[src/rtl/imgfilt_pkg.sv]
// imgfilt_pkg: shared state encoding and beat arithmetic for the frame streamer.
package imgfilt_pkg;

    typedef enum logic [2:0] {IDLE, SOF, LINE, HBLANK, DONE} stream_state_t;

    function automatic logic [15:0] beats_per_line(input logic [15:0] col_size, input logic [15:0] pix);
        logic [16:0] sum;
        sum = {1'b0, col_size} + {1'b0, pix} - 17'd1;
        return 16'(sum / {1'b0, pix});
    endfunction

endpackage

[src/rtl/frame_streamer.sv]
// frame_streamer: pulls packed pixel words upstream and frames them as rows x beats
// with programmable horizontal blanking for the filter chain.
module frame_streamer
    import imgfilt_pkg::*;
#(
    parameter int DWIDTH   = 10,
    parameter int PIXCNT   = 8,
    parameter int ROWS     = 2048,
    parameter int COLS     = 2448,
    parameter int HB_WIDTH = 8
) (
    input  logic                       sys_clk,
    input  logic                       sys_rst,
    input  logic                       start,
    input  logic [$clog2(ROWS)-1:0]    rowSize,
    input  logic [$clog2(COLS)-1:0]    colSize,
    input  logic [HB_WIDTH-1:0]        hblank,
    input  logic [DWIDTH*PIXCNT-1:0]   s_data,
    input  logic                       s_valid,
    output logic                       s_ready,
    output logic                       new_frame,
    output logic [DWIDTH*PIXCNT-1:0]   data_out,
    output logic                       data_vld,
    output logic                       busy,
    output logic                       frame_done,
    output logic [15:0]                stall_cnt
);

    localparam int RW = $clog2(ROWS);
    localparam int CW = $clog2(COLS);
    localparam int DW = DWIDTH * PIXCNT;

    stream_state_t       state_q, state_d;
    logic [RW-1:0]       rows_q, rows_d, row_q, row_d;
    logic [CW-1:0]       beats_q, beats_d, beat_q, beat_d;
    logic [HB_WIDTH-1:0] hb_q, hb_d, blank_q, blank_d;
    logic [15:0]         stall_q, stall_d;
    logic [DW-1:0]       data_q;
    logic                vld_q, done_q;
    logic                hs, last_beat, last_row;

    assign s_ready    = state_q == LINE;
    assign hs         = s_valid & s_ready;
    assign last_beat  = beat_q == beats_q - CW'(1);
    assign last_row   = row_q == rows_q - RW'(1);
    assign new_frame  = state_q == SOF;
    assign busy       = state_q != IDLE;
    assign frame_done = done_q;
    assign data_out   = data_q;
    assign data_vld   = vld_q;
    assign stall_cnt  = stall_q;

    always_comb begin
        state_d = state_q;
        rows_d  = rows_q;
        beats_d = beats_q;
        hb_d    = hb_q;
        row_d   = row_q;
        beat_d  = beat_q;
        blank_d = blank_q;
        stall_d = stall_q;
        case (state_q)
            IDLE: begin
                if (start) begin
                    rows_d  = rowSize;
                    beats_d = CW'(beats_per_line(16'(colSize), 16'(PIXCNT)));
                    hb_d    = hblank;
                    row_d   = '0;
                    beat_d  = '0;
                    blank_d = '0;
                    stall_d = '0;
                    state_d = (rowSize != '0 && colSize != '0) ? SOF : DONE;
                end
            end
            SOF: state_d = LINE;
            LINE: begin
                if (!s_valid && stall_q != 16'hFFFF)
                    stall_d = stall_q + 16'd1;
                if (hs) begin
                    if (!last_beat) begin
                        beat_d = beat_q + CW'(1);
                    end else if (last_row) begin
                        state_d = DONE;
                    end else begin
                        beat_d = '0;
                        row_d  = row_q + RW'(1);
                        if (hb_q != '0) begin
                            state_d = HBLANK;
                            blank_d = hb_q;
                        end
                    end
                end
            end
            // blank_q counts down from hblank, so the gap is exactly hblank cycles
            HBLANK: begin
                blank_d = blank_q - HB_WIDTH'(1);
                state_d = (blank_q == HB_WIDTH'(1)) ? LINE : HBLANK;
            end
            DONE:    state_d = IDLE;
            default: state_d = IDLE;
        endcase
    end

    always_ff @(posedge sys_clk or posedge sys_rst) begin
        if (sys_rst) begin
            state_q <= IDLE;
            rows_q  <= '0;
            beats_q <= '0;
            hb_q    <= '0;
            row_q   <= '0;
            beat_q  <= '0;
            blank_q <= '0;
            stall_q <= '0;
            data_q  <= '0;
            vld_q   <= 1'b0;
            done_q  <= 1'b0;
        end else begin
            state_q <= state_d;
            rows_q  <= rows_d;
            beats_q <= beats_d;
            hb_q    <= hb_d;
            row_q   <= row_d;
            beat_q  <= beat_d;
            blank_q <= blank_d;
            stall_q <= stall_d;
            vld_q   <= hs;
            done_q  <= state_q == DONE;
            if (hs)
                data_q <= s_data;
        end
    end

endmodule

[config.mk]
export PLATFORM = asap7
export DESIGN_NAME = frame_streamer
export DESIGN_NICKNAME = d
export VERILOG_FILES = /design/src/rtl/imgfilt_pkg.sv /design/src/rtl/frame_streamer.sv
export SDC_FILE = /design/constraint.sdc
export NUM_CORES = 1
export LEC_CHECK = 0
export BUFFER_PORTS_ARGS = -buffer_cell BUFx2_ASAP7_75t_R
export CELL_PAD_IN_SITES_DETAIL_PLACEMENT = 0
export CELL_PAD_IN_SITES_GLOBAL_PLACEMENT = 2
export CORE_ASPECT_RATIO = 0.9
export CORE_MARGIN = 1
export CORE_UTILIZATION = 33
export CORNER = WC
export CTS_CLUSTER_SIZE = 20
export DETAILED_ROUTE_END_ITERATION = 8
export PLACE_DENSITY_LB_ADDON = 0.1
export SYNTH_ARGS = -nofsm -noshare
export SYNTH_HDL_FRONTEND = slang
export SYNTH_SLANG_ARGS = --single-unit
[constraint.sdc]
# times in ps, capacitances in fF
create_clock -name sys_clk -period 840 [get_ports sys_clk]
set_input_delay 168 -clock sys_clk [delete_from_list [all_inputs] [get_ports sys_clk]]
set_output_delay 168 -clock sys_clk [all_outputs]
set_load 2 [all_outputs]
=== Word-level counts from Yosys, hierarchy flattened ===
Index checks and enable logic that the tools add are counted.

* Word-level logic and storage cells: 79
* Output and inout bits: 101
* Bits in registers: 163

* Multiplexer cells: 27
* Add/subtract/negate cells: 8
* Bitwise gates (word level): 1
* Equal/unequal tests: 16
* Reduce and logical (&&, ||, !) cells: 16

{| class="wikitable"
|+ Operators by type and width
! kind !! number
|-
| $mux 12 || 4
|-
| $mux 11 || 4
|-
| $mux 8 || 5
|-
| $mux 16 || 2
|-
| $pmux 16 s2 || 1
|-
| $pmux 12 s2 || 1
|-
| $pmux 8 s3 || 1
|-
| $pmux 11 s2 || 1
|-
| $mux 3 || 6
|-
| $add 16x1->16 const B || 1
|-
| $ne 16x16->1 const B || 1
|-
| $sub 13x1->14 const B || 1
|-
| $add 12x4->13 const B || 1
|-
| $add 12x1->12 const B || 1
|-
| $eq 12x12->1 || 1
|-
| $pmux 3 s4 || 1
|-
| $reduce_bool 12->1 || 1
|-
| $sub 12x1->12 const B || 1
|-
| $add 11x1->11 const B || 1
|-
| $eq 11x11->1 || 1
|-
| $reduce_bool 11->1 || 1
|-
| $sub 11x1->11 const B || 1
|-
| $eq 8x1->1 const B || 1
|-
| $ne 2x1->1 const B || 4
|-
| other kinds (20) || 25
|}

=== Logic depth before layout (Yosys ltp) ===
Gate-level depths: netlist of run 1.

* Depth after elaboration: 6
* Depth in mapped cells: 11

=== Least setup slack after synthesis of run 1 ===
OpenSTA, ideal clock, no wires.

* Path type: flip-flop to flip-flop
* Start: register stall_q[2] (netlist: stall_cnt[2])
* End: register stall_q[2] (netlist: stall_cnt[2])
* Slack: 232.7 ps
* Buffers on the path: 1
* Stages on the path, launching flop included: 9
* Arrival: 572.7 ps
* Cell sequence: DFFASRHQNx1 -> OR4x1 -> OR5x1 -> OR4x1 -> OR3x1 -> NAND2x2 -> BUFx2 -> AO21x1 -> OA21x2

* Cells in the longest elaborated chain, start to end: 4
* Elaborated cells between the ends (all ways): 7
* Those cells by class: add/sub: 1; eq/ne: 2; mux: 2; reduce/logical: 2

{| class="wikitable"
|+ Ends and longest elaborated chain
! item !! RTL line !! text
|-
| start: declaration || frame_streamer.sv:37 || <nowiki>logic [15:0] stall_q, stall_d;</nowiki>
|-
| start signal: assignment || frame_streamer.sv:125 || <nowiki>stall_q <= stall_d;</nowiki>
|-
| branches (longest 4 deep; another with $add 16x1->16) || n/a ||
|}

Parallel ways; which one is timed is not known. The select of a mux whose other input is x is not followed.
A chain may end at the register's enable or synchronous reset.

=== Final worst setup path of run 1 ===
* Start: register state_q[1]
* End: output s_ready

* Cells in the longest elaborated chain, start to end: 1

{| class="wikitable"
|+ Ends and longest elaborated chain
! item !! RTL line !! text
|-
| start: declaration || frame_streamer.sv:33 || <nowiki>stream_state_t state_q, state_d;</nowiki>
|-
| start signal: assignment || frame_streamer.sv:118 || <nowiki>state_q <= state_d;</nowiki>
|-
| $eq 3x2->1 || frame_streamer.sv:42 || <nowiki>assign s_ready = state_q == LINE;</nowiki>
|-
| end: declaration || frame_streamer.sv:20 || <nowiki>output logic s_ready,</nowiki>
|}

No other way between the ends.

==> flow_summary.json, run 1 <==
{
  "initial_core_util": 0.3369,
  "synth_cell_type_count": 36,
  "drive_above_1_share": 0.4301,
  "vias_per_cell": 6.496,
  "final.setup.tns_ps": 0,
  "netlist_top_cells_area": "DFFASRHQNx1_ASAP7_75t_R, OA21x2_ASAP7_75t_R, OR2x2_ASAP7_75t_R",
  "cts_root_buf": "BUFx4_ASAP7_75t_R",
  "area_leader_netlist": "DFFASRHQNx1_ASAP7_75t_R",
  "flow.area_growth_from_synthesis_pct": 23.21,
  "crit_path_max_incr_delay_ps": 116,
  "worstSetupPathDepth": 5,
  "detail_route.wl_per_cell_um": 2.123,
  "finish.instance_area_um2": 157.6,
  "final_cells": 1410,
  "cts_max_level": 4,
  "drtAntennaViolNets": 0,
  "clk-insertion-delay-late_ps": 128,
  "dp_cells": 1378,
  "worst-setup-path-type": "reg -> out",
  "ctsHoldBuffers": 0,
  "maxCapViolCount": 0,
  "worst_path_dominant_cell_family": "buffers and inverters",
  "syn-cell-area_um2": 127.9,
  "global_route_wire_length_before_repair_mm": 4.623,
  "drt-initial-drc-count": 153,
  "power.ir.vdd_worst_v": 0.001305,
  "slew_limit_fails": 0,
  "area_taken_by_flip_flops_and_latches_um2": 61.03,
  "crit_path_end_kind": "output pin",
  "num_rows": 68,
  "postCtsSetupRepairBufs": 0,
  "cpMostUsedCell": "BUFx2_ASAP7_75t_R",
  "grt.m4_usage": 0.02671,
  "globalplace.congestion": 0.5528,
  "final_net_count": 1376,
  "firstDrtPassIters": 4,
  "postSynthRegisterBits": 161,
  "finalHoldViolations": 0,
  "fp.dieW_um": 22.75,
  "critPathLaunchType": "flip-flop",
  "fin_worst_skew_ps": 8.934,
  "holdWs_ps": 68.70,
  "gr-usage-all-layers": 0.07807,
  "multi_input_area_um2": 57.08,
  "run_status": "complete, no violations",
  "post-route-min-period_ps": 775.8,
  "worst_reg_to_reg_path_cell_count": 9,
  "tritoncts": "built",
  "design.die.area_um2": 470.4,
  "power-per-cell-area_nw_per_um2": 3328,
  "crit_buf_inv": 4,
  "postPlaceCellArea_um2": 152.1,
  "crit_slowest_cell": "DFFASRHQNx1_ASAP7_75t_R",
  "vias": 9159,
  "critical_path.max_fanout": 18,
  "syn-mean-instance-area_um2": 0.1420,
  "global_route_m2_utilization": 0.2035,
  "grt-ovfl-total": 0,
  "count_of_mapped_cells_out_of_synthesis": 901,
  "core_region_area_um2": 379.7,
  "ys_warn_count": 1,
  "max_freq_ghz": 1.289,
  "worst_hold_path_type": "in -> async",
  "crit_path_cell_trace": "INVx1, NAND2x1, INVx2, BUFx2, BUFx2",
  "clock_tree.buffer_depth": 2,
  "drc_errors": 0,
  "portBuffers": 215,
  "synth.yosys.seq_area_share": 0.4771,
  "design.portCount": 216,
  "use_m3": 0.1359,
  "timing.final.crit_share": 0.9236,
  "timing.reg2reg.setup_slack_ps": 133,
  "detail_route.wirelength_mm": 2.993,
  "dp_hpwl_mm": 2.170,
  "synth_top_cells_by_count": "DFFASRHQNx1_ASAP7_75t_R, INVx1_ASAP7_75t_R, OA21x2_ASAP7_75t_R",
  "slew_headroom": 0.1807,
  "global_route.peak_usage_layer": "M2",
  "cellLeakagePower_uw": 1.513,
  "layout.filler_cells": 2074,
  "grt_setup_unrepaired": "false",
  "tritoncts.num_buffers": 17,
  "place_worst_setup_slack_ps": 139.5,
  "cts_repair_resize_count": 0,
  "clk_pin_slew_ps": 26,
  "grt_max_degree": 81,
  "required_ps": 672,
  "clock_sink_count": 161,
  "synth-async-reset-ratio": 1.000,
  "tightestPinTransition_ps": 262.2,
  "synthMostInstantiatedCell": "DFFASRHQNx1_ASAP7_75t_R",
  "synth_top_flop_cell": "DFFASRHQNx1_ASAP7_75t_R",
  "grt_pass1_vias": 8334,
  "setup_viol": 0,
  "critPathArrivalTime_ps": 608,
  "die_h_um": 20.68,
  "crit_path_setup_slack_layout_ps": 64.19,
  "synth_top_cell_area_share": 0.4771,
  "num_antenna_cells": 0
}
registers in the layout, indices dropped and copies added (netlist names):
signal,flops
blank_q,8
frame_done,1
stall_cnt,16
hb_q,8
beat_q,12
row_q,11
beats_q,10
state_q,3
data_out,80
data_vld,1
rows_q,11
placed cells by master, fill, tap and decap left out, drive strengths merged, types with 11 or more instances in the layout:
master	n
AND2	17
AND3	29
AO21	26
AO32	11
AOI21	22
BUF	248
DFFASRHQN	161
INV	153
NAND2	47
NOR2	15
OA21	127
OAI21	22
OR2	100
OR3	32
OR4	14
TIEHI	161
XNOR2	22
XOR2	15
final timing paths:
check,startpoint,end
min in group sys_clk,rowSize[10],rows_q[10]
worst min-delay path,sys_rst,data_out[14]
worst max register to register,beats_q[4],row_q[1]
worst min register to register,stall_cnt[15],stall_cnt[15]
worst max-delay path,state_q[1],s_ready
max in group asynchronous,sys_rst,beats_q[0]
cell type report:
| cell class | instances | area share |
|---|---|---|
| Inverter | 146 | 0.04126 |
| Tie cell | 161 | 0.04469 |
| Timing Repair Buffer | 224 | 0.1045 |
| Tap cell | 136 | 0.02516 |
| Multi-Input combinational cell | 550 | 0.3622 |
| Sequential cell | 161 | 0.3873 |
| Clock inverter | 8 | 0.006291 |
| Clock buffer | 24 | 0.02859 |
where the power goes:
| part | switching (uW) | internal (uW) |
|---|---|---|
| sequential | 28.5 | 186 |
| combinational | 68.4 | 78.6 |
| clock | 71.3 | 90.6 |
| total | 168 | 355 |
layer usage:
metal / vias up / wire [um]
M1: 3514 / -
M2: 5083 / 1340
M3: 432 / 1297
M4: 130 / 246
M5: 0 / 109
M6: 0 / 0
M7: - / 0
kinds of logic after synthesis:
family | Yosys count | synth area share
other cells | 1 | 0.0003420
xor+xnor | 37 | 0.04639
simple gates | 279 | 0.1998
compound gates | 234 | 0.2000
buf+inv | 189 | 0.07626
flops | 161 | 0.4771
through the flow:
stage	util	power, uW
floorplan	-	331.3
global placement	0.4006	366.9
detailed placement	0.4006	366.7
CTS	0.4150	530.5
global route	0.4150	547.1
finish	0.4150	524.5
Power figures use the tool's default switching activity.
==> run 2, diff against run 1 <==
==> constraint.sdc (replaced) <==
# times in ps, capacitances in fF
create_clock -name sys_clk -period 670 [get_ports sys_clk]
set_input_delay 134 -clock sys_clk [delete_from_list [all_inputs] [get_ports sys_clk]]
set_output_delay 134 -clock sys_clk [all_outputs]
set_load 2 [all_outputs]
==> run 2 against run 1 <==
Clock skew down 0.067 ps. Register-to-register slack worse by 96 ps. Setup slack worse by 38 ps. Clock power up 23%. Critical path depth unchanged. Via count up 0.73%. First-iteration DRC count up 24%. Routed wire length up 0.60%. Critical path type unchanged. Largest cell class unchanged.
==> flow_summary.json, run 2 (synthesized netlist as in run 1, its figures left out) <==
{
  "power.ir.vdd_worst_v": 0.001525,
  "drc_errors": 0,
  "max_freq_ghz": 1.554,
  "post-route-min-period_ps": 643.5,
  "cellLeakagePower_uw": 1.551,
  "crit_path_end_kind": "output pin",
  "cts_root_buf": "BUFx4_ASAP7_75t_R",
  "drtAntennaViolNets": 0,
  "num_rows": 68,
  "clock_tree.buffer_depth": 2,
  "drive_above_1_share": 0.4418,
  "grt_max_degree": 87,
  "initial_core_util": 0.3369,
  "design.die.area_um2": 470.4,
  "critical_path.max_fanout": 18,
  "grt_setup_unrepaired": "false",
  "worst_hold_path_type": "in -> reg",
  "layout.filler_cells": 2061,
  "finalHoldViolations": 0,
  "dp_hpwl_mm": 2.207,
  "tritoncts": "built",
  "slew_headroom": 0.2227,
  "critPathLaunchType": "flip-flop",
  "timing.final.crit_share": 0.9604,
  "cts_max_level": 4,
  "run_status": "complete, no violations",
  "required_ps": 536,
  "most_frequent_standard_cell_in_the_layout_excluding_fill_and_tap_cells": "BUFx2_ASAP7_75t_R",
  "maxCapViolCount": 0,
  "tritoncts.num_buffers": 17,
  "core_region_area_um2": 379.7,
  "drt-initial-drc-count": 190,
  "ctsHoldBuffers": 0,
  "detail_route.wirelength_mm": 3.011,
  "design.portCount": 216,
  "detail_route.wl_per_cell_um": 2.101,
  "clk-insertion-delay-late_ps": 128,
  "critPathArrivalTime_ps": 509,
  "vias_per_cell": 6.438,
  "grt_pass1_vias": 8296,
  "setup_viol": 0,
  "slew_limit_fails": 0,
  "final.setup.tns_ps": 0,
  "worst-setup-path-type": "reg -> out",
  "gr-usage-all-layers": 0.07647,
  "clk_pin_slew_ps": 25,
  "die_h_um": 20.68,
  "num_antenna_cells": 0,
  "fin_worst_skew_ps": 8.867,
  "most_frequent_cells_in_the_layout": "BUFx2_ASAP7_75t_R, DFFASRHQNx1_ASAP7_75t_R, TIEHIx1_ASAP7_75t_R",
  "globalplace.congestion": 0.5510,
  "final_net_count": 1399,
  "largest_register_ff_count": 80,
  "grt-ovfl-total": 0,
  "vias": 9226,
  "flow.area_growth_from_synthesis_pct": 24.55,
  "fp.dieW_um": 22.75,
  "portBuffers": 215,
  "power-per-cell-area_nw_per_um2": 4142,
  "global_route_wire_length_before_repair_mm": 4.532,
  "tightestPinTransition_ps": 248.7,
  "firstDrtPassIters": 4,
  "clock_sink_count": 161,
  "holdWs_ps": 40.76
}
[run 2: cell types whose count changed in the layout (fill, tap and decap cells not counted), sizes merged]
cell | before | now
BUF | 248 | 270
CKINVDC | 1 | 0
INV | 153 | 155
[run 2: routing by layer]
| layer | track usage | wire, um | share of wire |
|---|---|---|---|
| M6 | 0 | 0 | 0 |
| M5 | 0.01987 | 107 | 0.036 |
| M7 | 0 | 0 | 0 |
| M3 | 0.1381 | 1329 | 0.44 |
| M2 | 0.1947 | 1330 | 0.44 |
| M4 | 0.02530 | 243 | 0.081 |
[run 2: cell type report]
cell class,instances,area (um2),area share
sequential,161,61.03,0.3831
multi-input combinational,550,57.15,0.3587
timing repair buffer,247,18.39,0.1154
tie,161,7.042,0.04420
inverter,146,6.517,0.04091
clock buffer,23,4.345,0.02727
tap,136,3.966,0.02489
clock inverter,9,0.8748,0.005491
[run 2: repair_timing]
| action | 4_1_cts | 5_1_grt |
|---|---|---|
| gates resized for setup | 4 | 1 |
| pin swaps | 0 | 0 |
| setup buffers | 1 | 0 |
| setup endpoints to repair | 1 | 5 |
[run 2: worst paths after layout]
check / slack [ps] / cells after the start / to / start
worst max-delay path: 27 / 5 / s_ready / state_q[0]
worst min-delay path: 41 / 2 / hb_q[0] / hblank[0]
worst max register to register: 38 / 8 / stall_cnt[13] / stall_cnt[3]
worst min register to register: 90 / 1 / stall_cnt[15] / stall_cnt[15]
max in group asynchronous: 431 / 3 / row_q[6] / sys_rst
min in group asynchronous: 57 / 2 / data_out[15] / sys_rst
[run 2: report_power, final]
part / internal, uW / switching, uW / leakage [uW]
sequential: 233 / 29.8 / 0.402
clock: 110 / 89.7 / 0.103
combinational: 103 / 93.3 / 1.05
[run 2: stage by stage]
step	cell area (um2)	util	power [uW]	worst slack [ps]	instances
detailed placement	153.9	0.4053	465.2	15.20	1400
global placement	153.9	0.4053	465.1	21.68	1400
CTS	159.3	0.4195	666.3	13.14	1433
global route	159.3	0.4196	686.2	4.066	1433
finish	159.3	0.4196	659.9	26.51	1433
floorplan	134.9	-	415.1	62.65	1061
[run 2: critical path, cell delays in order, from the launching register on]
cell	delay, ps
DFFASRHQNx1_ASAP7_75t_R	119
AND2x2_ASAP7_75t_R	66
NAND2x2_ASAP7_75t_R	38
INVx3_ASAP7_75t_R	37
BUFx4f_ASAP7_75t_R	60
BUFx2_ASAP7_75t_R	51
==> run 3, diff against run 2 <==
--- a/config.mk
+++ b/config.mk
@@ -10,7 +10,7 @@
 export CELL_PAD_IN_SITES_GLOBAL_PLACEMENT = 2
 export CORE_ASPECT_RATIO = 0.9
 export CORE_MARGIN = 1
-export CORE_UTILIZATION = 33
+export CORE_UTILIZATION = 37
 export CORNER = WC
 export CTS_CLUSTER_SIZE = 20
 export DETAILED_ROUTE_END_ITERATION = 8
==> constraint.sdc (replaced) <==
# times in ps, capacitances in fF
create_clock -name sys_clk -period 730 [get_ports sys_clk]
set_input_delay 146 -clock sys_clk [delete_from_list [all_inputs] [get_ports sys_clk]]
set_output_delay 146 -clock sys_clk [all_outputs]
set_load 2 [all_outputs]
==> run 3 against run 2 <==
Clock power decreased by 12%. Routed wire length decreased by 6.0%. Sequential power down 7%. Final area down 0.93%. Critical endpoint unchanged. Non-clock buffer count decreased by 18. Cell count fell by 1.7%. Flip-flop and latch count unchanged. Total power decreased by 10%. Die area decreased by 9.8%. Register-to-register slack improved by 13 ps. Utilization up 4.0 points. Combinational power decreased by 13%.
==> flow_summary.json, run 3 (synthesized netlist as in run 1, its figures left out) <==
{
  "finish.instance_area_um2": 157.8,
  "crit_path_cell_trace": "AND2x2, NAND2x1, INVx2, BUFx3, BUFx2",
  "firstDrtPassIters": 4,
  "drc_errors": 0,
  "critical_path.max_fanout": 16,
  "drive_above_1_share": 0.4324,
  "worst_hold_path_type": "in -> reg",
  "timing.final.crit_share": 0.9480,
  "slew_headroom": 0.2578,
  "design.die.area_um2": 424.1,
  "num_antenna_cells": 0,
  "clock_sink_count": 161,
  "grt-ovfl-total": 0,
  "worst_hold_path.endpoint": "hb_q[7]",
  "crit_path_end_kind": "output pin",
  "run_status": "complete, no violations",
  "vias_per_cell": 6.466,
  "crit_slowest_cell": "DFFASRHQNx1_ASAP7_75t_R",
  "critPathLaunchType": "flip-flop",
  "power-per-cell-area_nw_per_um2": 3764,
  "cts_root_buf": "BUFx4_ASAP7_75t_R",
  "final_net_count": 1381,
  "initial_core_util": 0.3728,
  "tritoncts": "built",
  "worst_reg_to_reg_path_cell_count": 9,
  "worst_path_dominant_cell_family": "buffers and inverters",
  "vias": 9111,
  "detail_route.wirelength_mm": 2.831,
  "worst-setup-path-type": "reg -> out",
  "maxUsedRoutingLayer": "M5",
  "post-route-min-period_ps": 692.0,
  "drtAntennaViolNets": 0,
  "clk_pin_slew_ps": 26,
  "final.setup.tns_ps": 0,
  "detail_route.wl_per_cell_um": 2.009,
  "required_ps": 584,
  "fin_worst_skew_ps": 7.944,
  "core_region_area_um2": 343.1,
  "timing.reg2reg.setup_slack_ps": 51,
  "slew_limit_fails": 0,
  "flow.area_growth_from_synthesis_pct": 23.39,
  "wl_m3_mm": 1.284,
  "cellLeakagePower_uw": 1.518,
  "finalHoldViolations": 0,
  "detail_route.wirelength.m2_mm": 1.209,
  "clock_tree.buffer_depth": 2,
  "global_route_wire_length_before_repair_mm": 4.418,
  "min_path_cells": 2,
  "most_frequent_cells_in_the_layout": "BUFx2_ASAP7_75t_R, DFFASRHQNx1_ASAP7_75t_R, TIEHIx1_ASAP7_75t_R",
  "cts_max_level": 4,
  "postPlaceCellArea_um2": 152.4,
  "reg2reg_from": "beats_q[0]",
  "fp.dieW_um": 21.60,
  "power_frac_comb": 0.289,
  "ctsHoldBuffers": 0,
  "clk-insertion-delay-late_ps": 127,
  "seq_power_share": 0.413,
  "portBuffers": 215,
  "reg2reg_to": "row_q[1]",
  "switchingPower_uw": 197.0,
  "grt_pass1_vias": 8426,
  "crit_path_max_incr_delay_ps": 123,
  "gr-usage-all-layers": 0.08196,
  "largest_register_ff_count": 80,
  "maxCapViolCount": 0,
  "clkPwrFrac": 0.298,
  "crit_buf_inv": 3,
  "grt_setup_unrepaired": "false",
  "tightestPinTransition_ps": 237.5,
  "max_freq_ghz": 1.445,
  "dp_hpwl_mm": 2.071,
  "grt_max_degree": 89,
  "m4WireLength_um": 220,
  "drt-initial-drc-count": 182,
  "tritoncts.num_buffers": 17,
  "die_h_um": 19.64,
  "critPathArrivalTime_ps": 546,
  "num_rows": 65,
  "design.portCount": 216,
  "power.ir.vdd_worst_v": 0.001607,
  "globalplace.congestion": 0.5588,
  "setup_viol": 0,
  "holdCritStartpoint": "hblank[7]",
  "most_frequent_standard_cell_in_the_layout_excluding_fill_and_tap_cells": "BUFx2_ASAP7_75t_R",
  "cellInternalPower_uw": 395.6,
  "netSwitchingFraction": 0.3316
}
[run 3: through the flow]
stage | util | instances | hold WS (ps) | setup slack, ps | power [uW]
2_1_floorplan | - | 1061 | 84.19 | 122.7 | 381.1
3_3_place_gp | 0.4443 | 1377 | 90.98 | 64.91 | 421.6
3_5_place_dp | 0.4443 | 1377 | 90.89 | 57.95 | 422.1
4_1_cts | 0.4600 | 1409 | 45.94 | 2.951 | 600.2
5_1_grt | 0.4601 | 1409 | 40.62 | 1.616 | 618.5
6_report | 0.4601 | 1409 | 52.05 | 37.99 | 594.1
[run 3: area by class of cell]
class,count,area [um2]
clock inverter,13,1.662
tap,130,3.791
inverter,146,6.503
tie,161,7.042
clock buffer,19,3.718
fill,1898,185.2
sequential,161,61.03
timing repair buffer,229,17.00
multi-input combinational,550,57.08
[run 3: worst max path at each step]
stage,startpoint,to,slack [ps],cells after the start
after floorplan,stall_cnt[2],stall_cnt[2],123,8
after global placement,beats_q[0],row_q[1],65,9
after detailed placement,beats_q[0],row_q[5],58,9
after CTS,state_q[2],s_ready,3,5
after global routing,state_q[2],s_ready,2,5
final,state_q[2],s_ready,38,5
[run 3: power groups by stage]
| stage | Combinational [uW] | Clock [uW] | Sequential, uW |
|---|---|---|---|
| floorplan | 137 | 0 | 244 |
| global placement | 173 | 0 | 249 |
| detailed placement | 173 | 0 | 249 |
| CTS | 174 | 181 | 245 |
| global route | 182 | 188 | 248 |
| finish | 172 | 177 | 245 |
[run 3: routing by layer]
metal | up-vias | GRT usage
M7 | - | 0
M6 | 0 | 0
M5 | 0 | 0.02381
M4 | 141 | 0.02794
M3 | 379 | 0.1507
M2 | 5067 | 0.2023
M1 | 3524 | -
[run 3: repair_timing]
| action | in CTS | in global routing |
|---|---|---|
| endpoints found under the setup margin | 0 | 1 |
| setup buffers | 0 | 0 |
| gates resized for setup | 0 | 1 |
